File: src/rtl/ram_bus_port_pkg.sv
// Shared definitions for the RAM bus port: state encoding and default bus/address widths.
package ram_bus_port_pkg;

  localparam int unsigned DEFAULT_WORD_WIDTH = 32;
  localparam int unsigned DEFAULT_ADDR_WIDTH = 16;

  typedef logic [1:0] state_t;

  localparam state_t IDLE    = 2'd0;
  localparam state_t RD_WAIT = 2'd1;
  localparam state_t WR_WAIT = 2'd2;

endpackage

File: src/rtl/ram_bus_port.sv
// Memory-side stage between the wired-OR data bus and the RAM array; sequences ready-handshaked
// reads/writes. Define RAM_TIMEOUT_EN to enable the mem_ready wait timeout and sticky err flag.
module ram_bus_port
  import ram_bus_port_pkg::*;
#(
  parameter int unsigned word_width     = DEFAULT_WORD_WIDTH,
  parameter int unsigned addr_width     = DEFAULT_ADDR_WIDTH,
  parameter int unsigned timeout_cycles = 255
) (
  input  logic                  clk,
  input  logic                  rst_n,
  input  logic [word_width-1:0] addr_in,
  input  logic [word_width-1:0] bus_in,
  input  logic                  rd_req,
  input  logic                  wr_req,
  input  logic                  drive_en,
  output logic [word_width-1:0] bus_out,
  output logic                  busy,
  output logic                  done,
  output logic [addr_width-1:0] mem_addr,
  output logic [word_width-1:0] mem_wdata,
  input  logic [word_width-1:0] mem_rdata,
  output logic                  mem_rd,
  output logic                  mem_wr,
  input  logic                  mem_ready,
  output logic                  err
);

  state_t                  state_q, state_d;
  logic [word_width-1:0]   data_q, data_d;
  logic [word_width-1:0]   wdata_q, wdata_d;
  logic [addr_width-1:0]   addr_q, addr_d;
  logic                    mem_rd_q, mem_rd_d;
  logic                    mem_wr_q, mem_wr_d;
  logic                    done_q, done_d;

`ifdef RAM_TIMEOUT_EN
  localparam logic [7:0] TIMEOUT_LAST = 8'(timeout_cycles - 1);

  logic [7:0] cnt_q, cnt_d;
  logic       err_q, err_d;
`endif

  always_comb begin
    state_d  = state_q;
    data_d   = data_q;
    wdata_d  = wdata_q;
    addr_d   = addr_q;
    mem_rd_d = mem_rd_q;
    mem_wr_d = mem_wr_q;
    done_d   = 1'b0;
`ifdef RAM_TIMEOUT_EN
    cnt_d    = cnt_q;
    err_d    = err_q;
`endif

    case (state_q)
      IDLE: begin
        // Write wins over a simultaneous read; the read request is simply dropped.
        if (wr_req) begin
          addr_d   = addr_in[addr_width-1:0];
          wdata_d  = bus_in;
          mem_wr_d = 1'b1;
          state_d  = WR_WAIT;
`ifdef RAM_TIMEOUT_EN
          cnt_d    = '0;
`endif
        end else if (rd_req) begin
          addr_d   = addr_in[addr_width-1:0];
          mem_rd_d = 1'b1;
          state_d  = RD_WAIT;
`ifdef RAM_TIMEOUT_EN
          cnt_d    = '0;
`endif
        end
      end
      RD_WAIT, WR_WAIT: begin
        if (mem_ready) begin
          if (state_q == RD_WAIT) data_d = mem_rdata;
          mem_rd_d = 1'b0;
          mem_wr_d = 1'b0;
          done_d   = 1'b1;
          state_d  = IDLE;
        end
`ifdef RAM_TIMEOUT_EN
        else if (cnt_q == TIMEOUT_LAST) begin
          if (state_q == RD_WAIT) data_d = '1;
          mem_rd_d = 1'b0;
          mem_wr_d = 1'b0;
          done_d   = 1'b1;
          err_d    = 1'b1;
          state_d  = IDLE;
        end else begin
          cnt_d = cnt_q + 8'd1;
        end
`endif
      end
      default: begin
        mem_rd_d = 1'b0;
        mem_wr_d = 1'b0;
        state_d  = IDLE;
      end
    endcase
  end

  always_ff @(posedge clk or negedge rst_n) begin
    if (!rst_n) begin
      state_q  <= IDLE;
      data_q   <= '0;
      wdata_q  <= '0;
      addr_q   <= '0;
      mem_rd_q <= 1'b0;
      mem_wr_q <= 1'b0;
      done_q   <= 1'b0;
    end else begin
      state_q  <= state_d;
      data_q   <= data_d;
      wdata_q  <= wdata_d;
      addr_q   <= addr_d;
      mem_rd_q <= mem_rd_d;
      mem_wr_q <= mem_wr_d;
      done_q   <= done_d;
    end
  end

`ifdef RAM_TIMEOUT_EN
  always_ff @(posedge clk or negedge rst_n) begin
    if (!rst_n) begin
      cnt_q <= '0;
      err_q <= 1'b0;
    end else begin
      cnt_q <= cnt_d;
      err_q <= err_d;
    end
  end

  assign err = err_q;
`else
  logic unused_timeout;
  assign unused_timeout = ^32'(timeout_cycles);
  assign err = 1'b0;
`endif

  if (word_width > addr_width) begin : g_unused_addr
    logic unused_addr_hi;
    assign unused_addr_hi = ^addr_in[word_width-1:addr_width];
  end

  // Wired-OR bus: contribute zero whenever the control unit is not selecting us.
  assign bus_out   = drive_en ? data_q : '0;
  assign busy      = (state_q != IDLE);
  assign done      = done_q;
  assign mem_addr  = addr_q;
  assign mem_wdata = wdata_q;
  assign mem_rd    = mem_rd_q;
  assign mem_wr    = mem_wr_q;

endmodule

File: config.mk
export PLATFORM = ihp-sg13g2
export DESIGN_NAME = ram_bus_port
export DESIGN_NICKNAME = d
export VERILOG_FILES = /design/src/rtl/ram_bus_port_pkg.sv /design/src/rtl/ram_bus_port.sv
export SDC_FILE = /design/constraint.sdc
export NUM_CORES = 1
export LEC_CHECK = 0
export BUFFER_PORTS_ARGS = -buffer_cell sg13g2_buf_2
export CAP_MARGIN = 15
export CORE_MARGIN = 17
export CORE_UTILIZATION = 43
export DETAILED_ROUTE_END_ITERATION = 7
export GPL_TIMING_DRIVEN = 0
export PLACE_DENSITY = 0.78
export SYNTH_ARGS = -nofsm -noshare
export SYNTH_HDL_FRONTEND = slang
export SYNTH_SLANG_ARGS = --single-unit
File: constraint.sdc
create_clock -name clk -period 0.9 [get_ports clk]
set_input_delay 0.045 -clock clk [delete_from_list [all_inputs] [get_ports clk]]
set_output_delay 0.045 -clock clk [all_outputs]
set_load 0.05 [all_outputs]
# ---- Word level (Yosys, flattened, before mapping)
# Index checks and enable logic that the tools add are counted.
dict set report op_classes {
  add_sub_neg 0
  multipliers 0
  div_mod_pow 0
  magnitude_cmp 0
  eq_ne 7
  shifts 0
  mux 15
  bitwise_logic 0
  n_reduce_logical 10
}
# op n
set ops {}
lappend ops {{2-to-1 mux 16 bit} 2}
lappend ops {{2-to-1 mux 32 bit} 1}
lappend ops {{!= test 2 bit, second input constant} 4}
lappend ops {{AND reduction 2 bit} 4}
lappend ops {{2-to-1 mux 1 bit} 6}
lappend ops {{2-to-1 mux 2 bit} 3}
lappend ops {{AND reduction 3 bit} 2}
lappend ops {{case mux 1 bit (2 select lines)} 2}
lappend ops {{case mux 2 bit (2 select lines)} 1}
lappend ops {{nonzero test 2 bit} 2}
lappend ops {{!= test 3 bit, second input constant} 1}
lappend ops {{equality test 2 x 1 -> 1 bit, second input constant} 1}
lappend ops {{equality test 2 bit, second input constant} 1}
lappend ops {{logical NOT 2 bit} 1}
lappend ops {{OR reduction 2 bit} 1}
dict set report word_totals {
  ff_bits 85
  latch_bits 0
  mem_bits_rw 0
  rom_bits 0
  in_bits 102
  elab_cells 39
  mem_count 0
}

# ---- Depth between registers and ports, before layout
# Gate-level depths: netlist of run 1.
dict set report logic_depth {
  word_depth 4
  ltp_mapped 5
  ltp_nobuf 3
}

# ---- Worst setup path after synthesis of run 1
# Ideal clock, no wire load.
dict set report synth_timing {
  path_type {flip-flop to flip-flop}
  startpoint {register state_q[1]}
  endpoint {register addr_q[10], in the netlist mem_addr[10]}
  setup_time_ns 0.123
  t_arrival_ns 0.923
  required_ns 0.777
  setup_slack_ns -0.146
  stages_incl_launch_ff 5
  n_path_buf 1
  period_less_slack_ns 1.046
  cell_sequence {dfrbpq_1 -> or2_2 -> a21oi_2 -> buf_8 -> mux2_1}
}
dict set report synth_between {
  elab_chain_len 2
}
# item line_no
set synth_rtl {}
lappend synth_rtl {{start, declared} ram_bus_port.sv:29} ;# state_t state_q, state_d;
lappend synth_rtl {{start signal, assigned} ram_bus_port.sv:116} ;# state_q <= state_d;
lappend synth_rtl {{logical NOT 2 bit} ram_bus_port.sv:57} ;# case (state_q)
lappend synth_rtl {{AND reduction 2 bit (no line)} --}
lappend synth_rtl {{end signal, assigned} ram_bus_port.sv:119} ;# addr_q <= addr_d;
lappend synth_rtl {{end, declared} ram_bus_port.sv:32} ;# logic [addr_width-1:0] addr_q, addr_d;
# No other way between the ends.
# A chain may end at the register's enable or synchronous reset.

# ---- Worst setup path after layout of run 1
dict set report layout_timing {
  startpoint {register state_q[0]}
  endpoint {register wdata_q[6], in the netlist mem_wdata[6]}
}
dict set report layout_between {
  elab_chain_len 2
}
# item line_no
set layout_rtl {}
lappend layout_rtl {{logical NOT 2 bit} ram_bus_port.sv:57}
lappend layout_rtl {{AND reduction 2 bit (no line)} --}
lappend layout_rtl {{end signal, assigned} ram_bus_port.sv:118} ;# wdata_q <= wdata_d;
lappend layout_rtl {{end, declared} ram_bus_port.sv:31} ;# logic [word_width-1:0] wdata_q, wdata_d;
# No other way between the ends.

==> summary.txt, run 1 <==
Cells and area
  – Final non-filler cell area: 0.01031 mm2
  – Share of cells above drive strength 1: 0.3960
  – Final layout net count: about 640
  – P&R area growth vs syn: 62.01%
  – N_diodes: 0

Critical path
  – Worst r2r path cells: 6
  – Crit path largest cell delay: 0.20 ns
  – CP max-delay cell: dfrbpq_2
  – Worst R2R Setup Slack: -0.08 ns
  – Crit end category: register
  – CP arrival: 1.18 ns
  – Crit path top cell by count: buf_16
  – Reg-to-Reg End: mem_wdata[6]
  – Startpoint types: register
  – Worst reg2reg path startpoint: state_q[0]
  – Critical path required time: between 1 and 1.5 ns
  – Crit Path Max Fanout: 8
  – Kind of critical path: register to register
  – CP Cell Sequence: or2_2, or2_1, buf_8, buf_16, buf_16, mux2_1

Outcome
  – Outcome: finished with violations
  – Failing checks: max-fanout violations, negative setup slack

Route
  – Final WL: 16,440 um
  – Metal2 WL: 9295 um
  – DR WL Metal4: roughly 230 um
  – DR WL/cell: 30.00 um
  – Initial drt markers: 108
  – DR WL Metal3: 6914 um
  – TritonRoute pass-1 iters: 4
  – Vias: roughly 2,900
  – DRC: 0
  – Detail Route Antenna Nets: 0
  – Via density: around 5.3

Synth
  – Distinct cells, synth: 20
  – Dominant cells by area after synthesis: dfrbpq_1 (65%), mux2_1 (21%), and2_1 (4.7%)
  – Top FF cell, synth: dfrbpq_1
  – Cells after Synth: 231
  – #FFs+latches synth: 85
  – Sequential share of the synthesized area: 0.6546
  – Syn nets: 333
  – Most frequent cell after synthesis: dfrbpq_1
  – Share of the synthesized area in the top cell type: 0.6546
  – Syn_area_per_cell: ~28 um2
  – Cell taking the most area after synthesis: dfrbpq_1
  – Ys Warns: 1
  – Cell area after synthesis: around 0.0064 mm2
  – Most instantiated cells after synthesis: dfrbpq_1 (85), mux2_1 (74), and2_1 (33)

Power and ir drop
  – Peak supply drop: between 15 and 20 mV
  – Static leakage: between 300 and 400 nW
  – Pwr dens: 1624 mW/mm2

CTS
  – Worst-Skew Late Latency: 0.33 ns
  – Htree depth: 4
  – Sink Count: 85
  – Cts bufs inserted: 17
  – CTS clock-pin slew for the worst setup and hold paths: about 0.030 ns
  – Clock root buffer: buf_4
  – CTS tree: built
  – Clk buf depth: 2

Floorplan
  – Die X: 155.6 um
  – Initial core utilization: 0.4488
  – Die Span Y: 155.6 um
  – Core area: 0.01417 mm2
  – Die ar.: 0.02422 mm2
  – I/O pin total: ~190
  – Row count: 31
  – Tap Cells: 0

Global route
  – Pin count of the biggest net entering global routing: 17
  – GRT Total Usage: 0.09333
  – Vias in the first global route: 3,287
  – Global route total overflow: 0
  – First-pass GRT wire length: 24,600 um
  – Initial antenna violation count: 0

Place
  – DP Area: ~0.0081 mm2
  – GP Congestion: 0.5894
  – Number of port buffers: around 170
  – Post-DP HPWL: between 10,000 and 15,000 um

Worst hold path
  – Hold Path Class: primary input to asynchronous set/reset pin

STA
  – Relative slew margins: 0.9031
  – Fmax achieved: 1025 MHz
  – Period minus WS final: 0.9753 ns
  – Fin Clk Skew: 0.005624 ns
  – Fin crit share: 1.084
  – Unrepaired setup endpoints after global routing: true
  – Final Hold Vio Count: 0
  – Max-fanout violation count: 1
  – Final setup vio count: 61
  – PnR worst setup slack: -0.07532 ns
  – Setup TNS: -1.989 ns
  – Fin. max-slew vios: 0
  – Worst-Margin Slew: around 0.24 ns
  – Min Hold Slack: a little over 0.06 ns

Job
  – Count of maximum capacitance violations: 0
==> cell families after synthesis <==
family,after synthesis,synth area share
simple gates,40,0.05705
mux,81,0.2330
xor+xnor,1,0.002282
compound gates,6,0.009412
buf+inv,17,0.04250
flops,85,0.6546
other cells,1,0.001141
==> worst max-delay path by stage <==
stage	startpoint	end	slack (ns)
6_report	state_q[0]	mem_wdata[6]	-0.08
5_1_grt	state_q[0]	mem_wdata[6]	-0.12
3_5_place_dp	state_q[1]	mem_addr[7]	-0.36
2_1_floorplan	state_q[1]	mem_addr[10]	-0.13
4_1_cts	state_q[0]	mem_wdata[2]	-0.08
3_3_place_gp	rst_n	data_q[17]	-0.41
==> routing by layer <==
metal	track usage	up-vias	share of wire
Metal3	0.1420	48	0.42
Metal2	0.2425	1352	0.57
Metal1	-	1487	-
Metal4	0	0	0.014
Metal5	0	-	0
==> timing repair <==
item | CTS | global route
pin swaps | 2 | 3
setup buffers | 11 | 2
gates resized for setup | 31 | 10
hold endpoints to repair | 84 | 1
setup endpoints to repair | 70 | 79
hold buffers | 84 | 1
==> power by group <==
part           switching, W  internal (W)
Sequential         0.000608       0.00753
Combinational       0.00361       0.00263
Clock              0.000979       0.00138
==> sequential cells by signal, indices dropped and copies added (netlist names) <==
name,cells
data_q,32
done,1
mem_addr,16
mem_rd,1
mem_wdata,32
mem_wr,1
state_q,2
==> metrics by stage <==
| step | utilization | worst slack (ns) | std cells | total power, W |
|---|---|---|---|---|
| floorplan | - | -0.1291 | 231 | 0.01204 |
| global placement | 0.5566 | -0.4073 | 399 | 0.01366 |
| detailed placement | 0.5694 | -0.3605 | 424 | 0.01380 |
| CTS | 0.7209 | -0.08089 | 546 | 0.01667 |
| global route | 0.7271 | -0.1194 | 548 | 0.01738 |
| finish | 0.7271 | -0.07532 | 548 | 0.01674 |
==> final cells by class <==
type	instances	area [um2]
buffer	13	290.3
timing repair buffer	290	3453
inverter	3	16.33
tie	1	7.258
fill	554	3868
sequential	85	4168
clock inverter	11	59.88
clock buffer	17	391.9
multi-input combinational	128	1920
==> worst max-delay path: cells and delay by family, from the launching register on <==
family,cells,cell delay (ns)
AND/OR/NAND/NOR,2,0.27
buffers and inverters,3,0.26
flip-flops,1,0.20
multiplexers,1,0.13
==> cells in the final DEF, fill, tap and decap left out <==
master,synthesis,final
o21ai_1,4,4
nand2_1,1,1
nand2b_1,1,1
dlygate4sd3_1,0,85
mux2_2,7,7
a21oi_2,1,1
dfrbpq_1,85,83
tielo,1,1
xor2_1,1,1
buf_16,3,7
or2_2,1,1
and2_1,33,33
nor2_1,2,2
buf_8,2,27
buf_1,6,29
or2_1,1,1
nand3b_1,1,1
mux2_1,74,74
inv_1,3,14
buf_2,3,168
dfrbpq_2,0,2
a21oi_1,1,1
buf_4,0,4
(Power assumes the default switching activity.)
==> inputs of run 2 (changes only) <==
Settings changed: BUFFER_PORTS_ARGS -buffer_cell sg13g2_buf_2 to default, CORE_UTILIZATION 43 to 45, DONT_BUFFER_PORTS from default to 1, PLACE_DENSITY 0.78 to 0.65.
==> summary.txt, run 2 (synthesis results as in run 1) <==
Outcome
  – Outcome: finished with violations
  – Failing checks: negative hold slack, max-fanout violations, negative setup slack

Cells and area
  – P&R area growth vs syn: 40.02%
  – Final layout net count: 467
  – N_diodes: 0
  – Filler cells: 559
  – Most frequent cells in the layout: dfrbpq_1 (83), dlygate4sd3_1 (83), mux2_1 (74)
  – Share of cells above drive strength 1: 0.1551

Route
  – DRC: 0
  – DR WL/cell: 35.65 um
  – DR WL Metal4: 0 um
  – TritonRoute pass-1 iters: 3
  – Via density: 5.693
  – Metal2 WL: approximately 7600 um
  – DR WL Metal3: about 5800 um
  – Vias: 2,129
  – Final WL: 13,330 um
  – Detail Route Antenna Nets: 0
  – Initial drt markers: 79

STA
  – Final setup vio count: 79
  – Setup TNS: -8.651 ns
  – Fmax achieved: 918.8 MHz
  – Fin crit share: 1.209
  – Relative slew margins: 0.8929
  – PnR worst setup slack: -0.1884 ns
  – Min Hold Slack: -0.1846 ns
  – Period minus WS final: ~1.1 ns
  – Fin Clk Skew: about 0.006 ns
  – Worst-Margin Slew: roughly 0.27 ns
  – Final Hold Vio Count: 85
  – Fin. max-slew vios: 0
  – Unrepaired setup endpoints after global routing: true
  – Max-fanout violation count: 1

Critical path
  – Startpoint types: register
  – Crit path top cell by count: buf_16
  – CP Cell Sequence: or2_2, or2_1, buf_8, buf_16, buf_16, mux2_1
  – Critical path origin: state_q[1]
  – CP arrival: 1.29 ns
  – Worst reg2reg path startpoint: state_q[1]
  – Reg-to-Reg End: mem_wdata[16]
  – Kind of critical path: register to register
  – CP Depth: 6
  – Buf/Inv on CP: 3
  – Crit end category: register
  – CP max-delay cell: or2_2
  – CP endpoint: mem_wdata[16]
  – Worst R2R Setup Slack: -0.19 ns
  – Crit path largest cell delay: 0.23 ns
  – Worst r2r path cells: 6
  – CP delay by family, top: simple AND/OR/NAND/NOR gates
  – Critical path required time: 1.10 ns
  – Crit Path Max Fanout: 8

CTS
  – Cts bufs inserted: 17
  – Worst-Skew Late Latency: ~0.33 ns
  – Sink Count: 85
  – Htree depth: 4
  – Hold-fix buffers, CTS: 83
  – CTS tree: built
  – CTS clock-pin slew for the worst setup and hold paths: 0.04 ns
  – Clock root buffer: buf_4
  – Clk buf depth: 2

Place
  – GP Congestion: 0.5601
  – Number of port buffers: 0
  – Post-DP HPWL: between 8000 and 9000 um
  – Pre-CTS WS: -0.4665 ns

Floorplan
  – Row count: 30
  – Die ar.: 0.02338 mm2
  – Die Span Y: 152.9 um
  – Core area: 0.01344 mm2
  – I/O pin total: between 150 and 200
  – Die X: about 150 um
  – Initial core utilization: 0.4731
  – Tap Cells: 0

Global route
  – Initial antenna violation count: 0
  – Vias in the first global route: 2,465
  – First-pass GRT wire length: 19,710 um
  – GRT Total Usage: 0.07748
  – Global route total overflow: 0
  – Pin count of the biggest net entering global routing: 86

Power and ir drop
  – Peak supply drop: 15.71 mV
  – Power Total: 0.01560 W
  – Pwr dens: 1751 mW/mm2
  – Static leakage: approximately 380 nW

Job
  – Count of maximum capacitance violations: 0

Worst hold path
  – Hold Path Class: primary input to asynchronous set/reset pin
==> run 2: changes by cell type in the layout (fill, tap and decap cells not counted) <==
| cell | previous run | this run |
|---|---|---|
| nand2_2 | 0 | 1 |
| buf_2 | 168 | 5 |
| dlygate4sd3_1 | 85 | 83 |
| nand2_1 | 1 | 0 |
| a21oi_1 | 1 | 0 |
| a21oi_2 | 1 | 2 |
| buf_1 | 29 | 18 |
| buf_4 | 4 | 1 |
| buf_16 | 7 | 12 |
==> run 2: final cells by class <==
cell class                 instances  area [um2]  area share
sequential                        85        4168      0.4679
timing repair buffer             117        2025      0.2273
multi-input combinational        128        1929      0.2165
clock buffer                      17       391.9     0.04400
buffer                            12       310.3     0.03483
clock inverter                    11       59.88    0.006722
inverter                           3       16.33    0.001833
tie                                1       7.258   0.0008148
==> run 2: how the worst min path moves through the flow <==
| stage | end | cells after the start |
|---|---|---|
| final | mem_addr[9] | 0 |
| after global routing | mem_addr[5] | 0 |
| after CTS | mem_addr[9] | 0 |
| after detailed placement | done | 1 |
| after global placement | done | 1 |
| after floorplan | done | 1 |
==> run 2: what timing repair did <==
| action | 4_1_cts | 5_1_grt |
|---|---|---|
| setup buffers | 15 | 11 |
| setup endpoints to repair | 73 | 81 |
| hold endpoints to repair | 170 | 85 |
| pin swaps | 3 | 2 |
| gates resized for setup | 33 | 26 |
==> run 2: power by group <==
| group | internal (W) | switching, W |
|---|---|---|
| Combinational | 0.00184 | 0.00134 |
| Clock | 0.00138 | 0.000972 |
| Sequential | 0.00754 | 0.00253 |
| Total | 0.0108 | 0.00484 |
==> run 2: stage by stage <==
stage          utilization  std cells  instance area (um2)
2_1_floorplan            -        231                 6365
3_3_place_gp        0.4734        231                 6365
3_5_place_dp        0.4788        241                 6437
4_1_cts             0.6409        365                 8617
5_1_grt             0.6625        374                 8907
6_report            0.6625        374                 8907
==> run 2: routing by layer <==
metal   GRT usage  share of wire
Metal5          0              0
Metal4          0              0
Metal3     0.1225           0.43
Metal2     0.1959           0.57
